Note: the PDK is modified. The flow below ran on IHP SG13G2 with a modified .lib file, in which the cells' delays, pin capacitances and power were randomly rescaled. The results are therefore not those of the original IHP SG13G2. The other PDK files (.lef, .gds, wire RC) are unchanged.

### config.mk
export PLATFORM = ihp-sg13g2
export DESIGN_NAME = byte_striping_nlane
export DESIGN_NICKNAME = d
export VERILOG_FILES = /design/src/rtl/byte_sus_pkg.sv /design/src/rtl/byte_stripe_gather.sv /design/src/rtl/byte_striping_nlane.sv
export SDC_FILE = /design/constraint.sdc
export NUM_CORES = 1
export LEC_CHECK = 0
export BUFFER_PORTS_ARGS = -buffer_cell sg13g2_buf_2
export CAP_MARGIN = 20
export CELL_PAD_IN_SITES_DETAIL_PLACEMENT = 1
export CELL_PAD_IN_SITES_GLOBAL_PLACEMENT = 1
export CORE_UTILIZATION = 30
export DETAILED_ROUTE_END_ITERATION = 8
export GPL_ROUTABILITY_DRIVEN = 0
export LIB_FILES = /design/modified/sg13g2_stdcell_typ_1p20V_25C.lib
export PLACE_DENSITY_LB_ADDON = 0.1
export SYNTH_ARGS = -nofsm -noshare
export SYNTH_HDL_FRONTEND = slang
export SYNTH_HIERARCHICAL = 1
export SYNTH_SLANG_ARGS = --single-unit
### constraint.sdc
create_clock -name clk_f -period 3.3 [get_ports clk_f]
set_input_delay 0.66 -clock clk_f [delete_from_list [all_inputs] [get_ports clk_f]]
set_output_delay 0.66 -clock clk_f [all_outputs]
set_load 0.03 [all_outputs]
### src/rtl/byte_sus_pkg.sv
// Shared definitions for the n-lane byte striper and its future unstriper:
// default geometry, num_active width derivation and the active-lane clamp.
package byte_sus_pkg;

  localparam int DATA_W_DEF     = 32;
  localparam int NUM_LANES_DEF  = 4;
  localparam int FLUSH_IDLE_DEF = 2;

  function automatic int cnt_width(input int num_lanes);
    return $clog2(num_lanes) + 1;
  endfunction

  // A zero or oversized request means "use every physical lane".
  function automatic int clamp_active(input int num_active, input int num_lanes);
    if ((num_active == 0) || (num_active > num_lanes)) begin
      return num_lanes;
    end else begin
      return num_active;
    end
  endfunction

endpackage

### src/rtl/byte_stripe_gather.sv
// Gather side of the striper: slot buffer, fill index, latched group size
// and idle counter that requests a flush of a stalled partial group.
module byte_stripe_gather
  import byte_sus_pkg::*;
#(
  parameter int DATA_W     = DATA_W_DEF,
  parameter int NUM_LANES  = NUM_LANES_DEF,
  parameter int FLUSH_IDLE = FLUSH_IDLE_DEF,
  parameter int CNT_W      = cnt_width(NUM_LANES)
) (
  input  logic                          clk_f,
  input  logic                          reset,
  input  logic [DATA_W-1:0]             data_in,
  input  logic                          accept,
  input  logic                          flush_take,
  input  logic [CNT_W-1:0]              num_active,
  output logic                          last_slot,
  output logic                          group_done,
  output logic                          flush_req,
  output logic [NUM_LANES*DATA_W-1:0]   gathered,
  output logic [NUM_LANES-1:0]          valid_mask
);

  localparam int IDX_W  = (NUM_LANES > 1) ? $clog2(NUM_LANES) : 1;
  localparam int IDLE_W = $clog2(FLUSH_IDLE + 1);

  logic [DATA_W-1:0] slot_r [NUM_LANES];
  logic [CNT_W-1:0]  idx_r;
  logic [CNT_W-1:0]  g_r;
  logic [CNT_W-1:0]  g_eff_s;
  logic [IDLE_W-1:0] idle_r;

  // Group size: live clamp of num_active at the group start, latched value mid-group.
  always_comb begin
    g_eff_s = g_r;
    if (idx_r == {CNT_W{1'b0}}) begin
      g_eff_s = CNT_W'(clamp_active(int'(num_active), NUM_LANES));
    end else begin
      g_eff_s = g_r;
    end
    last_slot  = (idx_r == (g_eff_s - CNT_W'(1)));
    group_done = accept && last_slot;
    flush_req  = (idle_r == IDLE_W'(FLUSH_IDLE));
  end

  // Assemble the candidate output: the incoming word sits at slot idx; unused lanes are zeroed.
  always_comb begin
    gathered   = {(NUM_LANES*DATA_W){1'b0}};
    valid_mask = {NUM_LANES{1'b0}};
    for (int i = 0; i < NUM_LANES; i++) begin
      valid_mask[i] = (CNT_W'(i) < idx_r) || (group_done && (CNT_W'(i) == idx_r));
      if (!valid_mask[i]) begin
        gathered[i*DATA_W +: DATA_W] = {DATA_W{1'b0}};
      end else if (CNT_W'(i) == idx_r) begin
        gathered[i*DATA_W +: DATA_W] = data_in;
      end else begin
        gathered[i*DATA_W +: DATA_W] = slot_r[i];
      end
    end
  end

  // Fill index, group-size latch, slot buffer and idle counter.
  always_ff @(posedge clk_f) begin
    if (reset) begin
      idx_r  <= {CNT_W{1'b0}};
      g_r    <= CNT_W'(NUM_LANES);
      idle_r <= {IDLE_W{1'b0}};
      for (int i = 0; i < NUM_LANES; i++) begin
        slot_r[i] <= {DATA_W{1'b0}};
      end
    end else if (accept) begin
      slot_r[idx_r[IDX_W-1:0]] <= data_in;
      idx_r  <= group_done ? {CNT_W{1'b0}} : (idx_r + CNT_W'(1));
      if (idx_r == {CNT_W{1'b0}}) begin
        g_r <= g_eff_s;
      end
      idle_r <= {IDLE_W{1'b0}};
    end else if (flush_take) begin
      idx_r  <= {CNT_W{1'b0}};
      idle_r <= {IDLE_W{1'b0}};
    end else if (idx_r == {CNT_W{1'b0}}) begin
      idle_r <= {IDLE_W{1'b0}};
    end else if (idle_r != IDLE_W'(FLUSH_IDLE)) begin
      idle_r <= idle_r + IDLE_W'(1);
    end
  end

endmodule

### src/rtl/byte_striping_nlane.sv
// N-lane byte striper: round-robin gathers input words and presents each
// full (or idle-flushed partial) group on all lanes through one output register.
module byte_striping_nlane
  import byte_sus_pkg::*;
#(
  parameter int DATA_W     = DATA_W_DEF,
  parameter int NUM_LANES  = NUM_LANES_DEF,
  parameter int FLUSH_IDLE = FLUSH_IDLE_DEF,
  parameter int CNT_W      = cnt_width(NUM_LANES)
) (
  input  logic                          clk_f,
  input  logic                          reset,
  input  logic [DATA_W-1:0]             data_in,
  input  logic                          valid_in,
  output logic                          ready_out,
  input  logic [CNT_W-1:0]              num_active,
  output logic [NUM_LANES*DATA_W-1:0]   lane_data,
  output logic [NUM_LANES-1:0]          lane_valid,
  input  logic                          lanes_ready
);

  logic                        accept_s;
  logic                        out_free_s;
  logic                        flush_take_s;
  logic                        last_slot_s;
  logic                        group_done_s;
  logic                        flush_req_s;
  logic [NUM_LANES*DATA_W-1:0] gathered_s;
  logic [NUM_LANES-1:0]        valid_mask_s;

  byte_stripe_gather #(
    .DATA_W     (DATA_W),
    .NUM_LANES  (NUM_LANES),
    .FLUSH_IDLE (FLUSH_IDLE),
    .CNT_W      (CNT_W)
  ) u_gather (
    .clk_f      (clk_f),
    .reset      (reset),
    .data_in    (data_in),
    .accept     (accept_s),
    .flush_take (flush_take_s),
    .num_active (num_active),
    .last_slot  (last_slot_s),
    .group_done (group_done_s),
    .flush_req  (flush_req_s),
    .gathered   (gathered_s),
    .valid_mask (valid_mask_s)
  );

  // Handshake: only the closing word of a group can be back-pressured, and
  // only while the presented group is still waiting on lanes_ready.
  always_comb begin
    out_free_s   = (lane_valid == {NUM_LANES{1'b0}}) || lanes_ready;
    ready_out    = !reset && !(last_slot_s && !out_free_s);
    accept_s     = valid_in && ready_out;
    flush_take_s = flush_req_s && out_free_s && !accept_s;
  end

  // Output register: load a completed/flushed group, clear on consume, else hold.
  always_ff @(posedge clk_f) begin
    if (reset) begin
      lane_data  <= {(NUM_LANES*DATA_W){1'b0}};
      lane_valid <= {NUM_LANES{1'b0}};
    end else if (group_done_s || flush_take_s) begin
      lane_data  <= gathered_s;
      lane_valid <= valid_mask_s;
    end else if (lanes_ready) begin
      lane_data  <= {(NUM_LANES*DATA_W){1'b0}};
      lane_valid <= {NUM_LANES{1'b0}};
    end
  end

endmodule

### ihp-sg13g2_excerpts/config.mk
# From ihp-sg13g2/config.mk (excerpt)
# The design's config.mk overrides what is set with ?=.
export DONT_USE_CELLS += \
sg13g2_lgcp_1 \
sg13g2_sighold \
sg13g2_slgcp_1 \
sg13g2_dfrbp_2
export IO_PLACER_V ?= Metal2
export IO_PLACER_H ?= Metal3
export MIN_ROUTING_LAYER    ?= Metal2
export MAX_ROUTING_LAYER    ?= Metal5
### ihp-sg13g2_excerpts/tech.lef
# From ihp-sg13g2/lef/sg13g2_tech.lef (excerpt)
LAYER Metal2
  TYPE ROUTING ;
  DIRECTION VERTICAL ;
  PITCH 0.48 ;
  WIDTH 0.20 ;
END Metal2
LAYER Metal3
  TYPE ROUTING ;
  DIRECTION HORIZONTAL ;
  PITCH 0.42 ;
  WIDTH 0.20 ;
END Metal3
LAYER Metal4
  TYPE ROUTING ;
  DIRECTION VERTICAL ;
  PITCH 0.48 ;
  WIDTH 0.20 ;
END Metal4
LAYER Metal5
  TYPE ROUTING ;
  DIRECTION HORIZONTAL ;
  PITCH 0.42 ;
  WIDTH 0.20 ;
END Metal5
# From ihp-sg13g2/lef/sg13g2_stdcell.lef (excerpt)
SITE CoreSite
  CLASS CORE ;
  SIZE 0.48 BY 3.78 ;
END CoreSite
### ihp-sg13g2_excerpts/setRC.tcl
# From ihp-sg13g2/setRC.tcl (excerpt)
# kohm/um and pF/um, for estimates until the routed wires are extracted.
set_layer_rc -layer Metal2 -resistance 2.53519E-03 -capacitance 1.69121E-04
set_layer_rc -layer Metal3 -resistance 1.54329E-03 -capacitance 1.82832E-04
set_layer_rc -layer Metal4 -resistance 6.31424E-04 -capacitance 1.66454E-04
set_layer_rc -layer Metal5 -resistance 6.84051E-04 -capacitance 8.57431E-05
set_wire_rc -signal -resistance 2.07259E-03 -capacitance 1.73072E-04
set_wire_rc -clock -resistance 2.48603E-03 -capacitance 1.44812E-04
### ihp-sg13g2_excerpts/modified/cells.lib
/* modified .lib: these are not the original PDK's values */
/* Excerpt of the modified library that the flow read. Cells: for some kinds of gate, the type with
   the most total area after synthesis of run 1. Some cells of the worst setup path after layout of
   run 1 are included. Some of that path's arcs have their delay table, with only the index points
   near the path's slews and loads. The other tables are samples, cut to their first index points.
   Everything else is left out. */
/* /design/modified/sg13g2_stdcell_typ_1p20V_25C.lib (modified) */
library (sg13g2_stdcell_typ_1p20V_25C) {
  delay_model : table_lookup;
  capacitive_load_unit (1,pf);
  leakage_power_unit : "1pW";
  time_unit : "1ns";
  voltage_unit : "1V";
  nom_voltage : 1.2;
  power_lut_template (POWER_7x7ds1) {
    variable_1 : input_transition_time;
    variable_2 : total_output_net_capacitance;
  }
  lu_table_template (TIMING_DELAY_7x7ds1) {
    variable_1 : input_net_transition;
    variable_2 : total_output_net_capacitance;
  }
  power_lut_template (passive_POWER_7x1ds1) {
    variable_1 : input_transition_time;
  }
  cell (sg13g2_a21oi_1) {
    area : 9.072;
    cell_leakage_power : 69.831;
    pin (Y) {
      direction : "output";
      function : "!((A1*A2)+B1)";
      timing () {
        related_pin : "A1";
        timing_sense : negative_unate;
        timing_type : combinational;
        cell_rise (TIMING_DELAY_7x7ds1) {
          index_1 ("0.0186, 0.0966, 0.174");
          index_2 ("0.001, 0.0234, 0.039, 0.0648");
          values ( \
            "0.0394046, 0.150111, 0.225738, 0.350822", \
            "0.0610242, 0.177376, 0.25336, 0.378649", \
            "0.0728587, 0.2003, 0.27725, 0.402744" \
          );
        }
      }
    }
    pin (A1) {
      direction : "input";
      capacitance : 0.00295364;
    }
    pin (A2) {
      direction : "input";
      capacitance : 0.0029885;
    }
    pin (B1) {
      direction : "input";
      capacitance : 0.00282072;
    }
  }
  cell (sg13g2_and2_1) {
    area : 9.072;
    cell_leakage_power : 59.1723;
    pin (X) {
      direction : "output";
      function : "(A*B)";
      timing () {
        related_pin : "B";
        timing_sense : positive_unate;
        timing_type : combinational;
        cell_rise (TIMING_DELAY_7x7ds1) {
          index_1 ("0.0186, 0.0966");
          index_2 ("0.001, 0.0234");
          values ( \
            "0.0814941, 0.160663", \
            "0.117049, 0.197126" \
          );
        }
      }
    }
    pin (A) {
      direction : "input";
      capacitance : 0.00195777;
    }
    pin (B) {
      direction : "input";
      capacitance : 0.00195281;
    }
  }
  cell (sg13g2_buf_2) {
    area : 9.072;
    pin (X) {
      direction : "output";
      function : "A";
      timing () {
        related_pin : "A";
        timing_sense : positive_unate;
        timing_type : combinational;
        cell_rise (TIMING_DELAY_7x7ds1) {
          index_1 ("0.0186, 0.0966, 0.174, 0.3294, 0.6408");
          index_2 ("0.001, 0.0468, 0.078");
          values ( \
            "0.0633572, 0.142608, 0.192063", \
            "0.105664, 0.186137, 0.235537", \
            "0.133038, 0.215185, 0.264661", \
            "0.172655, 0.25958, 0.30825", \
            "0.227059, 0.325156, 0.373316" \
          );
        }
      }
    }
    pin (A) {
      direction : "input";
      capacitance : 0.00204302;
    }
  }
  cell (sg13g2_buf_8) {
    area : 23.5872;
    cell_leakage_power : 304.784;
    pin (X) {
      direction : "output";
      function : "A";
    }
    pin (A) {
      direction : "input";
      capacitance : 0.00668131;
    }
  }
  cell (sg13g2_dfrbpq_1) {
    area : 48.9888;
    cell_leakage_power : 367.572;
    pin (Q) {
      direction : "output";
      function : "IQ";
      timing () {
        related_pin : "CLK";
        timing_sense : non_unate;
        timing_type : rising_edge;
        cell_rise (TIMING_DELAY_7x7ds1) {
          index_1 ("0.0186, 0.0966, 0.174");
          index_2 ("0.001, 0.0234, 0.039");
          values ( \
            "0.131302, 0.186107, 0.222492", \
            "0.162862, 0.21815, 0.254633", \
            "0.184424, 0.23961, 0.276084" \
          );
        }
      }
    }
    pin (CLK) {
      direction : "input";
      capacitance : 0.00240962;
      internal_power () {
        rise_power (passive_POWER_7x1ds1) {
          index_1 ("0.0186, 0.0966");
          values ( \
            "0.00983165, 0.00948784" \
          );
        }
      }
    }
    pin (D) {
      direction : "input";
      capacitance : 0.00123507;
    }
    pin (RESET_B) {
      direction : "input";
      capacitance : 0.00442539;
    }
    ff (IQ,IQN) {
      clear : "RESET_B'";
      clocked_on : "CLK";
      next_state : "D";
    }
  }
  cell (sg13g2_inv_1) {
    area : 5.4432;
    cell_leakage_power : 54.8128;
    pin (Y) {
      direction : "output";
      function : "!(A)";
      timing () {
        related_pin : "A";
        timing_sense : negative_unate;
        timing_type : combinational;
        cell_fall (TIMING_DELAY_7x7ds1) {
          index_1 ("0.0186, 0.0966");
          index_2 ("0.001, 0.0234, 0.039");
          values ( \
            "0.0218722, 0.079363, 0.117269", \
            "0.0436526, 0.129635, 0.17103" \
          );
        }
      }
    }
    pin (A) {
      direction : "input";
      capacitance : 0.00220794;
    }
  }
  cell (sg13g2_mux2_1) {
    area : 18.144;
    cell_leakage_power : 118.243;
    pin (X) {
      direction : "output";
      function : "(!S*A0)+(S*A1)";
      timing () {
        related_pin : "A0";
        timing_sense : positive_unate;
        timing_type : combinational;
        cell_rise (TIMING_DELAY_7x7ds1) {
          index_1 ("0.0186, 0.0966, 0.174");
          index_2 ("0.001, 0.0234, 0.039");
          values ( \
            "0.0629876, 0.119291, 0.154682", \
            "0.0913016, 0.14787, 0.183338", \
            "0.110569, 0.16785, 0.203431" \
          );
        }
      }
    }
    pin (A0) {
      direction : "input";
      capacitance : 0.00280836;
    }
    pin (A1) {
      direction : "input";
      capacitance : 0.00291346;
    }
    pin (S) {
      direction : "input";
      capacitance : 0.00510081;
    }
  }
  cell (sg13g2_nand2_1) {
    area : 7.2576;
    cell_leakage_power : 34.1232;
    pin (Y) {
      direction : "output";
      function : "!(A*B)";
      timing () {
        related_pin : "B";
        timing_sense : negative_unate;
        timing_type : combinational;
        cell_fall (TIMING_DELAY_7x7ds1) {
          index_1 ("0.174, 0.3294");
          index_2 ("0.001, 0.0234");
          values ( \
            "0.0932037, 0.247412", \
            "0.11634, 0.311958" \
          );
        }
      }
      internal_power () {
        related_pin : "B";
        rise_power (POWER_7x7ds1) {
          index_1 ("0.0186, 0.0966, 0.174");
          index_2 ("0.001, 0.0234");
          values ( \
            "0.00201406, 0.00216639", \
            "0.00185655, 0.00202584", \
            "0.00197667, 0.00196217" \
          );
        }
      }
    }
    pin (A) {
      direction : "input";
      capacitance : 0.00227988;
    }
    pin (B) {
      direction : "input";
      capacitance : 0.00235271;
    }
  }
  cell (sg13g2_nor2b_1) {
    area : 9.072;
    cell_leakage_power : 89.878;
    pin (Y) {
      direction : "output";
      function : "!(A+!B_N)";
      timing () {
        related_pin : "B_N";
        timing_sense : positive_unate;
        timing_type : combinational;
        cell_rise (TIMING_DELAY_7x7ds1) {
          index_1 ("0.0186, 0.0966");
          index_2 ("0.001, 0.0234");
          values ( \
            "0.0596692, 0.168655", \
            "0.0875061, 0.196698" \
          );
        }
      }
    }
    pin (A) {
      direction : "input";
      capacitance : 0.0020172;
    }
    pin (B_N) {
      direction : "input";
      capacitance : 0.00156349;
    }
  }
  cell (sg13g2_o21ai_1) {
    area : 9.072;
    cell_leakage_power : 67.1192;
    pin (Y) {
      direction : "output";
      function : "!((A1+A2)*B1)";
      timing () {
        related_pin : "A1";
        timing_sense : negative_unate;
        timing_type : combinational;
        cell_rise (TIMING_DELAY_7x7ds1) {
          index_1 ("0.0186, 0.0966");
          index_2 ("0.001, 0.0234");
          values ( \
            "0.0721888, 0.241517", \
            "0.102976, 0.276515" \
          );
        }
      }
      internal_power () {
        related_pin : "B1";
        rise_power (POWER_7x7ds1) {
          index_1 ("0.0186, 0.0966, 0.174");
          index_2 ("0.001, 0.0234, 0.039");
          values ( \
            "0.0022785, 0.00296946, 0.0029592", \
            "0.00207216, 0.00265191, 0.00270434", \
            "0.00227165, 0.00245729, 0.00264074" \
          );
        }
      }
    }
    pin (A1) {
      direction : "input";
      capacitance : 0.0023938;
    }
    pin (A2) {
      direction : "input";
      capacitance : 0.00237183;
    }
    pin (B1) {
      direction : "input";
      capacitance : 0.00227884;
    }
  }
  cell (sg13g2_or2_1) {
    area : 9.072;
    cell_leakage_power : 68.937;
    pin (X) {
      direction : "output";
      function : "(A+B)";
      timing () {
        related_pin : "B";
        timing_sense : positive_unate;
        timing_type : combinational;
        cell_rise (TIMING_DELAY_7x7ds1) {
          index_1 ("0.0186, 0.0966, 0.174");
          index_2 ("0.001, 0.0234");
          values ( \
            "0.0401868, 0.0907183", \
            "0.0665007, 0.117569", \
            "0.0830006, 0.134718" \
          );
        }
      }
    }
    pin (A) {
      direction : "input";
      capacitance : 0.00214781;
    }
    pin (B) {
      direction : "input";
      capacitance : 0.00199849;
    }
  }
  cell (sg13g2_tiehi) {
    area : 7.2576;
    cell_leakage_power : 23.2264;
    pin (L_HI) {
      direction : "output";
      function : "1";
    }
  }
  cell (sg13g2_xnor2_1) {
    area : 14.5152;
    cell_leakage_power : 149.971;
    pin (Y) {
      direction : "output";
      function : "!(A^B)";
      timing () {
        related_pin : "A";
        timing_sense : non_unate;
        timing_type : combinational;
        cell_rise (TIMING_DELAY_7x7ds1) {
          index_1 ("0.0186, 0.0966");
          index_2 ("0.001, 0.0234");
          values ( \
            "0.0761545, 0.260981", \
            "0.114713, 0.306016" \
          );
        }
      }
    }
    pin (A) {
      direction : "input";
      capacitance : 0.00511583;
    }
    pin (B) {
      direction : "input";
      capacitance : 0.00463036;
    }
  }
}
# results with the modified .lib
# Cells and area after synthesis of run 1, for the excerpt's cell types
# synth_cells_by_type
cell	count	area_um2
dfrbpq_1	268	13129.0
o21ai_1	238	2159.1
nand2_1	272	1974.1
nor2b_1	204	1850.7
a21oi_1	176	1596.7
buf_8	35	825.6
buf_2	42	381.0
and2_1	34	308.4
inv_1	38	206.8
mux2_1	3	54.4
xnor2_1	2	29.0
or2_1	2	18.1
tiehi	2	14.5
other types (19)	439	4424.0
total	1755	26971.5

# Worst setup path after layout of run 1, arc by arc
# With extracted wires. A load is pins plus wire; the timer also models wire resistance, so a delay can differ from the table's value at that load.
# layout_launch
path_type	input to register
input_arrival_ns	0.6600
# layout_path_arcs
cell	pins	edges	wire_delay_in_ns	in_slew_ns	load_pF	arc_delay_ns	t_out_ns
buf_2	A->X	rise->rise	0.0000	0.0001	0.0052	0.0606	0.7206
nor2b_1	B_N->Y	rise->rise	0.0000	0.0246	0.0147	0.1284	0.8490
nand4_1	D->Y	rise->fall	0.0003	0.1129	0.0080	0.2132	1.0625
nand3_1	A->Y	fall->rise	0.0001	0.1656	0.0089	0.1210	1.1836
and2_1	B->X	rise->rise	0.0000	0.0935	0.0196	0.1819	1.3655
or2_1	B->X	rise->rise	0.0002	0.1043	0.0179	0.1066	1.4722
inv_1	A->Y	rise->fall	0.0003	0.0630	0.0074	0.0552	1.5277
a21oi_1	A1->Y	fall->rise	0.0001	0.0396	0.0270	0.1746	1.7024
nand2_1	B->Y	rise->fall	0.0007	0.2072	0.0144	0.1958	1.8989
nand2b_1	A_N->Y	fall->fall	0.0001	0.1437	0.0072	0.1684	2.0674
nor3_2	C->Y	fall->rise	0.0000	0.0740	0.0607	0.2778	2.3452
buf_2	A->X	rise->rise	0.0004	0.3326	0.0305	0.2288	2.5744
buf_2	A->X	rise->rise	0.0012	0.0893	0.0308	0.1537	2.7292
a21o_1	A2->X	rise->rise	0.0001	0.0826	0.0037	0.1012	2.8306
nand3_1	A->Y	rise->fall	0.0000	0.0300	0.0090	0.1219	2.9525
a21oi_1	A1->Y	fall->rise	0.0002	0.1253	0.0028	0.0748	3.0274
# layout_capture
arrival_time_ns	3.0274
required_time_ns	3.4902
path_slack_ns	0.4628

# results with the modified .lib
==> out/summary.md, run 1 <==
The logs give 3.49 ns for the critical path required time and 3 for the level count of the clock H-tree. Each instance of the synthesized netlist takes up on average 15.37 µm². For the global-route total usage across every layer, the log shows 0.08540. The total CTS buffers came out at 43.

In this run, synthesis produced a sequential element count of 268. In this run the static leakage power is 1449 nW. The die covers 112100 µm². After detailed routing, the number of remaining DRC violations is 0. The count of standard-cell rows is 78, and the detailed-router iteration count before antenna repair is 4.

Post-CTS repair changed the size of 0 cells. The number of cells on the worst reg-to-reg path is 16. The launch instance of the worst register-to-register path was u_gather/idx_r[0]$_SDFFE_PP0P_. The fraction of final layout cells with drive strength greater than 1 was 0.1125; the post-synthesis cell count was 1755.

The max-slew headroom at the worst pin was 0.8158. Share of the yosys chip area belonging to registers: 0.4868. The number of antenna violations at the first check in global routing is 0. The tools report the critical hold path startpoint as u_gather/idle_r[0]$_SDFFE_PP0P_. The mapped netlist covers 26970 µm². Number of nets with antenna violations after routing: 0. The critical path is of the input pin to flip-flop type. The worst endpoint data arrival time came out at 3.03 ns.

The first global-routing pass estimated 109100 µm of wire. Type of element capturing the critical path: a flip-flop. The effective utilization at floorplan is 0.3054, and the setup slack of the worst register-to-register path is 0.54 ns.

For this block, the routed nets add up to 73350 µm of wire. The worst register-to-register path ends at lane_data[96]$_SDFFE_PP0P_. The run gives 0.2294 ns as the smallest hold slack.

The tools report the core footprint as 88310 µm². Port buffering added 171 buffers. Across all layers, the routed design uses 12960 vias.

The power density over the cells was 268.8 nW/µm². The tool flagged a number of max-cap violations equal to 0. The logs give 596 for the DRC marker count from the first detailed-route iteration and 268 for the number of sinks on the clock net. The die is 334.9 µm wide. Walking the worst path, the cells encountered are buf_2 -> nor2b_1 -> nand4_1 -> nand3_1 -> and2_1 -> or2_1 -> inv_1 -> a21oi_1 -> nand2_1 -> nand2b_1 -> nor3_2 -> buf_2 -> buf_2 -> a21o_1 -> nand3_1 -> a21oi_1. By instance count, the cell type seen most on the critical path is buf_2.

The worst hold path class was flip-flop to flip-flop. The setup fix buffers added after clock tree synthesis was 0; the pin count of the biggest net entering global routing was 9. Registers take 13130 µm². The worst-case IR drop observed on VDD is 19.45 mV. The library cell used as clock root buffer was buf_16.

For this run the aggregate overflow at the end of global routing stands at 0. For the worst-skew pair, the clock arrives at the later sink with an insertion delay of 0.30 ns. The largest single stage delay on the critical path is 0.28 ns. After legalization and detailed placement, the total HPWL measured 57080 µm. The ratio of final minimum period to clock period is 0.8598. At the pin with the least slew margin, the transition time is 0.4618 ns. Setup violations remaining at the end of the flow were counted as 0.

The total count of max-transition violations in the final report is 0, and the max-fanout violation count is 0. For hold timing, the worst endpoint is u_gather/idle_r[0]$_SDFFE_PP0P_. The number of cells on the worst hold path came out at 1. The count of endpoints failing hold in the final timing report is 0, and the post-detailed-route via-to-cell ratio is 5.676. In this run the worst path has a maximum fanout of 7. In this run, post-CTS hold repair placed 0 buffers. TritonCTS built the clock tree. Timing would allow up to 0.3525 GHz. The total of fill cells in the finished design was 6368; the number of ports placed on the die boundary was 172. The setup TNS came out at 0 ns.

After clock tree synthesis, the clock-pin slew on the worst setup and hold paths is 0.03 ns. The number of global-route vias before repair is 14320, and the die outline height is 334.9 µm. Tap cell count: 0. The final worst clock skew was 0.008345 ns. The area growth from synthesis to layout is 19.25%. Dividing the detail-routed wire length by the instance count gives 32.11 µm. The run gives 2318 as the net count of the finished layout.

The warning count from the yosys run is 4. The repair_antennas step left the layout with diodes totalling 0. The flow ran to the end, and the final reports show no timing, DRC or antenna violations.

After layout, the minimum clock period comes to 2.837 ns. The largest buffer count on any clock path was 3; the number of distinct library cell variants in the gate-level netlist after synthesis was 32. Setup repair after global routing left no endpoint under its margin. STA classifies the critical path startpoint as an input pin.

The multi-input combinational cells in the finished layout cover a total of 11230 µm². Cell with the largest stage delay on the worst path: nor3_2.
## area by class of cell
| type | count | share of cell area |
|---|---|---|
| tie | 268 | 0.06047 |
| timing repair buffer | 419 | 0.1058 |
| multi-input combinational | 1239 | 0.3492 |
| inverter | 40 | 0.006882 |
| clock inverter | 1 | 0.0003385 |
| clock buffer | 49 | 0.06910 |
| sequential | 268 | 0.4082 |
## synth_stat cells, drive strengths merged
cell type	instances	area share
and2	34	0.011
buf	206	0.088
nand4	2	0.00081
or2	2	0.00067
nor2b	204	0.069
a221oi	1	0.00054
a22oi	35	0.014
nor4	1	0.00081
nand3	136	0.046
o21ai	238	0.080
a21oi	177	0.060
or4	1	0.00054
dfrbpq	268	0.49
nand2	272	0.073
a21o	97	0.046
mux2	3	0.0020
xor2	1	0.00054
nand2b	7	0.0026
tiehi	2	0.00054
nor2	17	0.0046
nor3	8	0.0032
inv	40	0.0082
xnor2	2	0.0011
nand3b	1	0.00047
## flip-flops by register name, indices dropped and copies added, names as in the netlist
signal           count
lane_data          128
u_gather/idx_r       3
lane_valid           4
u_gather/slot_r    128
u_gather/idle_r      2
u_gather/g_r         3
## power breakdown
group / total [mW] / internal, mW / switching [mW]
Combinational: 0.344 / 0.113 / 0.230
Clock: 4.34 / 3.37 / 0.974
Sequential: 3.96 / 3.95 / 0.0105
## worst max path at each step
stage,start,to,slack [ns],cells past startpoint
finish,num_active[1],lane_data[96]$_SDFFE_PP0P_,0.46,16
global route,num_active[1],lane_data[96]$_SDFFE_PP0P_,0.25,16
floorplan,num_active[1],lane_data[100]$_SDFFE_PP0P_,0.79,20
CTS,num_active[1],lane_data[96]$_SDFFE_PP0P_,0.53,16
detailed placement,num_active[1],lane_data[96]$_SDFFE_PP0P_,0.22,16
global placement,num_active[1],lane_data[14]$_SDFFE_PP0P_,0.24,16
## cells by family (layout without fill, tap and decap cells)
logic type	after synthesis	count (layout)	share of synthesized area
AO/OA/AOI/OAI	548	548	0.2001
XOR/XNOR	3	3	0.001615
flip-flops	268	268	0.4868
other	2	268	0.0005382
AND/OR/NAND/NOR	685	685	0.2126
multiplexers	3	3	0.002018
buffers and inverters	246	509	0.09633
## worst max-delay path, delay by kind of cell
family	cells	cell delay [ns]
buffers and inverters	4	0.50
AOI/OAI and AO/OA	3	0.34
and+or+nand+nor	9	1.52
## cell usage in the layout (no fill, tap or decap), types with 38 or more instances in the layout
| cell type | synthesis | layout |
|---|---|---|
| nand2_1 | 272 | 272 |
| dfrbpq_1 | 268 | 268 |
| tiehi | 2 | 268 |
| o21ai_1 | 238 | 238 |
| buf_1 | 101 | 219 |
| nor2b_1 | 204 | 204 |
| buf_2 | 42 | 200 |
| a21oi_1 | 176 | 176 |
| nand3_1 | 136 | 136 |
| a21o_1 | 97 | 97 |
| buf_16 | 1 | 49 |
| inv_1 | 38 | 38 |
## metal layers
| layer | global-route usage | vias up | wire length [µm] | part of all wire |
|---|---|---|---|---|
| Metal4 | 0.0006786 | 2 | 804 | 0.011 |
| Metal3 | 0.1457 | 85 | 34410 | 0.47 |
| Metal2 | 0.1998 | 5995 | 38130 | 0.52 |
| Metal5 | 0 | - | 4 | 0.000055 |
| Metal1 | - | 6881 | - | - |
## per-stage QoR
stage | util | cell area [µm²] | total power, mW | std cells | setup WS, ns
5_1_grt | 0.3642 | 32160 | 8.858 | 2284 | 0.2460
4_1_cts | 0.3642 | 32160 | 8.688 | 2284 | 0.5337
3_3_place_gp | 0.3389 | 29930 | 4.341 | 2234 | 0.2398
3_5_place_dp | 0.3389 | 29930 | 4.343 | 2234 | 0.2159
2_1_floorplan | - | 28900 | 4.239 | 2021 | 0.7928
6_report | 0.3642 | 32160 | 8.647 | 2284 | 0.4628
Note: power is estimated with default switching activity, not from simulation.
==> inputs of run 2 (changes only) <==
--- a/config.mk
+++ b/config.mk
@@ -9,7 +9,7 @@
 export CAP_MARGIN = 20
 export CELL_PAD_IN_SITES_DETAIL_PLACEMENT = 1
 export CELL_PAD_IN_SITES_GLOBAL_PLACEMENT = 1
-export CORE_UTILIZATION = 30
+export CORE_UTILIZATION = 45
 export DETAILED_ROUTE_END_ITERATION = 8
 export GPL_ROUTABILITY_DRIVEN = 0
 export LIB_FILES = /design/modified/sg13g2_stdcell_typ_1p20V_25C.lib
# results with the modified .lib
==> out/summary.md, run 2 (synthesis gave the netlist of run 1 again) <==
The run finished with clean final reports. The tools report the effective utilization at floorplan as 0.4563. The area used by sequential logic in the layout was 13130 µm²; the highest net fanout along the worst path was 8. Total CTS buffers: 43. The wire length on Metal3 came out at 27830 µm. The tools report the count of endpoints failing hold in the final timing report as 0. The post-detailed-route via-to-cell ratio was 5.804; the timing-limited maximum frequency was 0.3670 GHz. The total of fill cells in the finished design was 4147; the clock latency at the later pin of the worst-skew pair was 0.34 ns.

In the final layout, the registers with the most flip-flops are lane_data (128), u_gather/slot_r (128), lane_valid (4). Setup violations remaining at the end of the flow were counted as 0. The analysis attributes to cell leakage a power of 712.9 nW.

The clock-pin slew on the worst setup and hold paths was 0.03 ns; the pin count of the biggest net entering global routing was 9. The root buffer cell chosen for the clock tree is buf_8. The tools report the max-slew headroom at the worst pin as 0.8099. The run gives 586 as the DRC marker count from the first detailed-route iteration. After detailed routing, the wire length on Metal2 is 36080 µm. The total congestion overflow after global routing was 0; the largest buffer count on any clock path was 3. After legalization and detailed placement, the total HPWL measured 51320 µm.

Cell with the largest stage delay on the worst path: buf_1. The number of sinks on the clock net is 268, and the via count is 13290. The number of design rule violations left after detail routing was 0. Measured along the x axis, the die boundary spans 279.8 µm. Number of global-route vias before repair: 13930. TritonCTS built the clock tree. The cell that appears most often on the critical path is buf_1. Layout-stage area growth over the synthesis result: 18.60%.

After detailed placement, the design holds a cell count of 2239. The first TritonRoute pass finished after 5 iterations. 172 I/O pins were placed. The maximum single-stage delay on the critical path came out at 0.22 ns.

The max-fanout violation count was 0; the ratio of final minimum period to clock period was 0.8257. Across the placement rows, the number of tap cells is 0. Setup repair after global routing left no endpoint under its margin.

The net count of the finished layout was 2323. The final period demand of the worst path was 2.725 ns; the first-pass GRT wire length was 100200 µm. The setup TNS is 0 ns.

The power density over the cells is 258.3 nW/µm², and the number of hold buffers added after cts is 0. In this run the register-to-register setup slack is 0.58 ns. The tools report the peak supply drop as 9.368 mV.

The type of element capturing the critical path was a flip-flop. The run gives 65590 µm as the sum of routed wire length over all layers. The average routed wire per standard cell is 28.66 µm, and the number of inserted diodes is 0.

The die outline height came out at 279.8 µm. The worst hold path class is flip-flop to flip-flop. After clock tree synthesis, the setup repair step added 0 buffers. The tool flagged a number of max-cap violations equal to 0.

The sum of Metal4 wire segment lengths after detailed routing was 1690 µm; the global-route total usage across every layer was 0.1094. In the layout the commonest cells are 272 x nand2_1, 268 x dfrbpq_1, 268 x tiehi, 238 x o21ai_1, 232 x buf_1. Walking the worst path, the cells encountered are buf_1 -> inv_2 -> nand4_1 -> nand3_1 -> and2_1 -> or2_1 -> inv_1 -> a21oi_1 -> buf_1 -> nand2_1 -> nor2_1 -> buf_1 -> buf_1 -> a21o_1 -> nand3_1 -> a21oi_1. The critical path start-end classification was flip-flop to flip-flop.

The final worst clock skew was 0.008801 ns. Slew at the pin closest to its max-slew limit: 0.4767 ns. STA classifies the critical path startpoint as a flip-flop. STA puts the critical path data required time at 3.52 ns.

The run gives 2.95 ns as the worst endpoint data arrival time. The number of standard cells in the final layout excluding fillers is 2289. The count of standard-cell rows is 64.

In this run the tool buffered the top-level ports with 171 buffer cells. The floorplan step defined a die boundary enclosing 78300 µm². The quantity of gates resized following cts came out at 0. In this run the standard cell core region covers 59110 µm². The tools report the level count of the clock H-tree as 3. The design draws 8.262 mW. The fraction of final layout cells with drive strength greater than 1 was 0.1088. The library cell used most frequently in the layout, excluding fill and tap cells, is nand2_1.

Routed signal wires occupy layers up through Metal4. The number of antenna violations at the first check in global routing is 0. The run gives 0 as the number of nets with antenna violations after routing.

The tools report the total count of max-transition violations in the final report as 0. Summing all multi-input logic gate instances after layout gives 11230 µm².
run 2: power breakdown:
part | internal, mW | switching (mW)
clock | 3.05 | 0.920
combinational | 0.113 | 0.220
sequential | 3.95 | 0.0115
total | 7.11 | 1.15
run 2: per-layer routing:
metal   global-route usage  up-vias
Metal1                   -     6877
Metal2              0.2808     6195
Metal3              0.1669      213
Metal4            0.001154        0
Metal5                   0        -
run 2: worst paths after layout:
| check | start | to | cells past startpoint |
|---|---|---|---|
| worst min-delay path | u_gather/idle_r[0]$_SDFFE_PP0P_ | u_gather/idle_r[0]$_SDFFE_PP0P_ | 1 |
| worst max register to register | u_gather/idx_r[2]$_SDFFE_PP0P_ | lane_data[20]$_SDFFE_PP0P_ | 16 |
| worst max-delay path | u_gather/idx_r[2]$_SDFFE_PP0P_ | lane_data[20]$_SDFFE_PP0P_ | 16 |
| worst min register to register | u_gather/idle_r[0]$_SDFFE_PP0P_ | u_gather/idle_r[0]$_SDFFE_PP0P_ | 1 |
run 2: layout make-up:
| type | instances | area share |
|---|---|---|
| multi-input combinational | 1239 | 0.3511 |
| tie | 268 | 0.06080 |
| inverter | 40 | 0.006920 |
| sequential | 268 | 0.4104 |
| timing repair buffer | 424 | 0.1071 |
| clock inverter | 1 | 0.0003403 |
| clock buffer | 49 | 0.06335 |
run 2: worst max-delay path, delay by kind of cell, from the launching register on:
kind / cells / cell delay [ns]
compound gates: 3 / 0.33
simple gates: 7 / 1.08
buf+inv: 6 / 1.00
flops: 1 / 0.19
run 2: per-stage QoR:
step                instance area (µm²)  setup slack (ns)    util  hold WS [ns]
finish                            31990            0.5752  0.5412        0.2351
global route                      31990            0.3006  0.5412        0.2470
CTS                               31990            0.6073  0.5412        0.2327
detailed placement                29950            0.3395  0.5068        0.2270
global placement                  29950            0.4397  0.5068        0.2121
floorplan                         28900            0.7928       -        0.2034
==> inputs of run 3 (changes only) <==
--- a/config.mk
+++ b/config.mk
@@ -9,7 +9,7 @@
 export CAP_MARGIN = 20
 export CELL_PAD_IN_SITES_DETAIL_PLACEMENT = 1
 export CELL_PAD_IN_SITES_GLOBAL_PLACEMENT = 1
-export CORE_UTILIZATION = 45
+export CORE_UTILIZATION = 42
 export DETAILED_ROUTE_END_ITERATION = 8
 export GPL_ROUTABILITY_DRIVEN = 0
 export LIB_FILES = /design/modified/sg13g2_stdcell_typ_1p20V_25C.lib
==> constraint.sdc (replaced) <==
create_clock -name clk_f -period 2.3 [get_ports clk_f]
set_input_delay 0.46 -clock clk_f [delete_from_list [all_inputs] [get_ports clk_f]]
set_output_delay 0.46 -clock clk_f [all_outputs]
set_load 0.03 [all_outputs]
# results with the modified .lib
==> out/summary.md, run 3 (synthesis gave the netlist of run 1 again) <==
The run finished with clean final reports. Largest buffer count on any clock path: 3. The worst-case IR drop observed on VDD is 8.770 mV. The number of inserted diodes is 0. For the final worst clock skew, the log shows 0.01232 ns. The design draws 11.89 mW. After detailed routing, the number of remaining DRC violations is 0. The maximum single-stage delay on the critical path is 0.21 ns. The top cell family by delay on the critical path was buffers and inverters.

Detailed routing inserted a total of 13430 vias. The run gives 0 as the total congestion overflow after global routing. The die is 288.4 µm tall. CTS placed an instance of buf_8 at the clock tree root. The fraction of final layout cells with drive strength greater than 1 works out to 0.1338. Before antenna repair, the detailed router went through 4 iterations. Core footprint: 63110 µm². Derived from the worst setup path, the maximum achievable clock frequency is 0.4704 GHz.

Type of element capturing the critical path: a flip-flop. The net count of the finished layout is 2388. Layout-stage area growth over the synthesis result: 21.10%. The library cell used most frequently in the layout, excluding fill and tap cells, is nand2_1. Number of max-capacitance violations reported: 0. The logs give 0.17 ns for the setup slack of the worst register-to-register path and 0.1036 for the global-route total usage across every layer. Clock latency on the worst-skew pair, taken at its later pin, is 0.34 ns. Setup repair after global routing left no endpoint under its margin. Excluding fillers, the count of instances in the completed layout stands at 2354. The critical path required time is 2.52 ns, and the number of hold buffers added after cts is 0.

For the max-fanout violation count, the log shows 0. The detail route stage leaves a number of antenna-violating nets equal to 0. Setup violation total in the final timing report: 0.

The cell area after layout came out at 32660 µm². The logic depth of the worst setup path including buffers is 17, and the average routed wire per standard cell is 28.42 µm. The die outline width is 288.4 µm. The largest registers in the layout are lane_data (128), u_gather/slot_r (128), lane_valid (4).

Cell with the largest stage delay on the worst path: dfrbpq_1. Worst hold path class: flip-flop to flip-flop. The ratio of final minimum period to clock period works out to 0.9242.

Pin placement for this block handled 172 I/O pins. The design received a total of 0 well taps at floorplan. The tools report the capture instance of the worst register-to-register path as lane_data[98]$_SDFFE_PP0P_. The analysis attributes to cell leakage a power of 798.0 nW. The number of global-route vias before repair was 14170; the number of antenna violations at the first check in global routing was 0. The count of endpoints failing hold in the final timing report was 0. The worst path needs 2.126 ns of the cycle, external delays included.

The tools report the pin count of the biggest net entering global routing as 9. The logs give 30470 µm² for the placed instance area and 268 for the number of sinks on the clock net. Traced cell by cell, the critical path runs through buf_1 -> nor3_2 -> mux2_1 -> nand3_1 -> and2_1 -> or2_1 -> inv_1 -> a21oi_2 -> inv_1 -> nor2_1 -> nor2_1 -> and2_1 -> buf_2 -> buf_2 -> buf_1 -> o21ai_1 -> a21oi_1. Clock-pin slew was measured on the worst setup and hold paths at 0.03 ns. The run gives 0.4274 as the effective utilization at floorplan. Critical hold path startpoint: u_gather/idle_r[1]$_SDFFE_PP0P_.

The critical path ends at lane_data[98]$_SDFFE_PP0P_. The max-slew headroom at the worst pin is 0.7964, and the level count of the clock H-tree is 3. The cell total after placement was 2298. For the pin with the worst max-slew slack, the measured transition is 0.5104 ns. The power density over the cells is 364.0 nW/µm², and the area enclosed by the die boundary is 83190 µm².

TritonCTS built the clock tree. The critical path starts at u_gather/idx_r[2]$_SDFFE_PP0P_. The run gives 66 as the count of standard-cell rows.

The number of cells on the worst hold path is 1, and the sum of routed wire length over all layers is 66910 µm. Number of buffers and inverters on the critical path: 6. The library cells used most frequently in the layout, excluding fill and tap cells, are 270 x nand2_1, 268 x tiehi, 267 x dfrbpq_1, 244 x buf_1, 238 x o21ai_1. The worst register-to-register path has a depth of 17. The highest net fanout along the worst path was 8.

The critical path start-end classification is flip-flop to flip-flop. For the total count of max-transition violations in the final report, the log shows 0. The worst setup path is launched from a flip-flop. Detailed placement ended at an HPWL of 52420 µm. Dividing the detail-routed via count by the number of cells gives 5.706. Total CTS buffers: 43.

Launch instance of the worst register-to-register path: u_gather/idx_r[2]$_SDFFE_PP0P_. The first global-routing pass estimated 101700 µm of wire. The first routing iteration left 678 violations. The tools report the worst endpoint data arrival time as 2.35 ns. During placement, the flow inserted port buffers numbering 171.
-- run 3: changes by cell type in the layout (fill, tap and decap cells not counted), moves of 3 or more --
cell / before / now
nor2_1: 17 / 14
buf_4: 0 / 7
buf_2: 192 / 237
nor2_2: 0 / 3
buf_1: 232 / 244
-- run 3: final cells by class --
class | instances | area, µm²
inverters | 40 | 223.2
repair buffers | 489 | 4046
flip-flops and latches | 268 | 13130
tie cells | 268 | 1945
clock inverters | 1 | 10.89
multi-input cells | 1239 | 11280
clock buffers | 49 | 2027
fillers | 4441 | 30450
-- run 3: how the worst min path moves through the flow --
| stage | to |
|---|---|
| 2_1_floorplan | u_gather/idle_r[0]$_SDFFE_PP0P_ |
| 3_3_place_gp | u_gather/idle_r[0]$_SDFFE_PP0P_ |
| 3_5_place_dp | u_gather/idle_r[0]$_SDFFE_PP0P_ |
| 4_1_cts | u_gather/idle_r[0]$_SDFFE_PP0P_ |
| 5_1_grt | u_gather/idle_r[0]$_SDFFE_PP0P_ |
| 6_report | u_gather/idle_r[0]$_SDFFE_PP0P_ |
-- run 3: what timing repair did --
| item | CTS | global route |
|---|---|---|
| setup buffers | 0 | 6 |
| hold endpoints to repair | 0 | 0 |
| gates resized for setup | 0 | 25 |
| setup endpoints to repair | 0 | 246 |
-- run 3: power by group --
part | switching, mW | internal [mW]
clock | 1.31 | 4.37
sequential | 0.0174 | 5.67
combinational | 0.329 | 0.193
-- run 3: per-layer routing --
| metal | track usage | wire (µm) | up-vias |
|---|---|---|---|
| Metal5 | 0 | 0 | - |
| Metal1 | - | - | 7015 |
| Metal4 | 0.0007682 | 1720 | 0 |
| Metal2 | 0.2631 | 36460 | 6199 |
| Metal3 | 0.1610 | 28720 | 218 |
-- run 3: metrics by stage --
step | setup slack, ns | setup TNS [ns] | util | hold WS [ns]
finish | 0.1743 | 0 | 0.5176 | 0.2273
global placement | -0.1006 | -1.050 | 0.4828 | 0.2124
floorplan | 0.03811 | 0 | - | 0.2034
global route | 0.001641 | 0 | 0.5176 | 0.2426
CTS | 0.006217 | 0 | 0.5151 | 0.2322
detailed placement | -0.1239 | -6.338 | 0.4828 | 0.2256
-- run 3: worst reg2reg max path: stages, from the launching register on --
cell and delay (ns):
dfrbpq_1 0.21, buf_1 0.14, nor3_2 0.10, mux2_1 0.09, nand3_1 0.13, and2_1 0.14
or2_1 0.08, inv_1 0.05, a21oi_2 0.07, inv_1 0.05, nor2_1 0.05, nor2_1 0.06
and2_1 0.12, buf_2 0.15, buf_2 0.19, buf_1 0.18, o21ai_1 0.11, a21oi_1 0.08
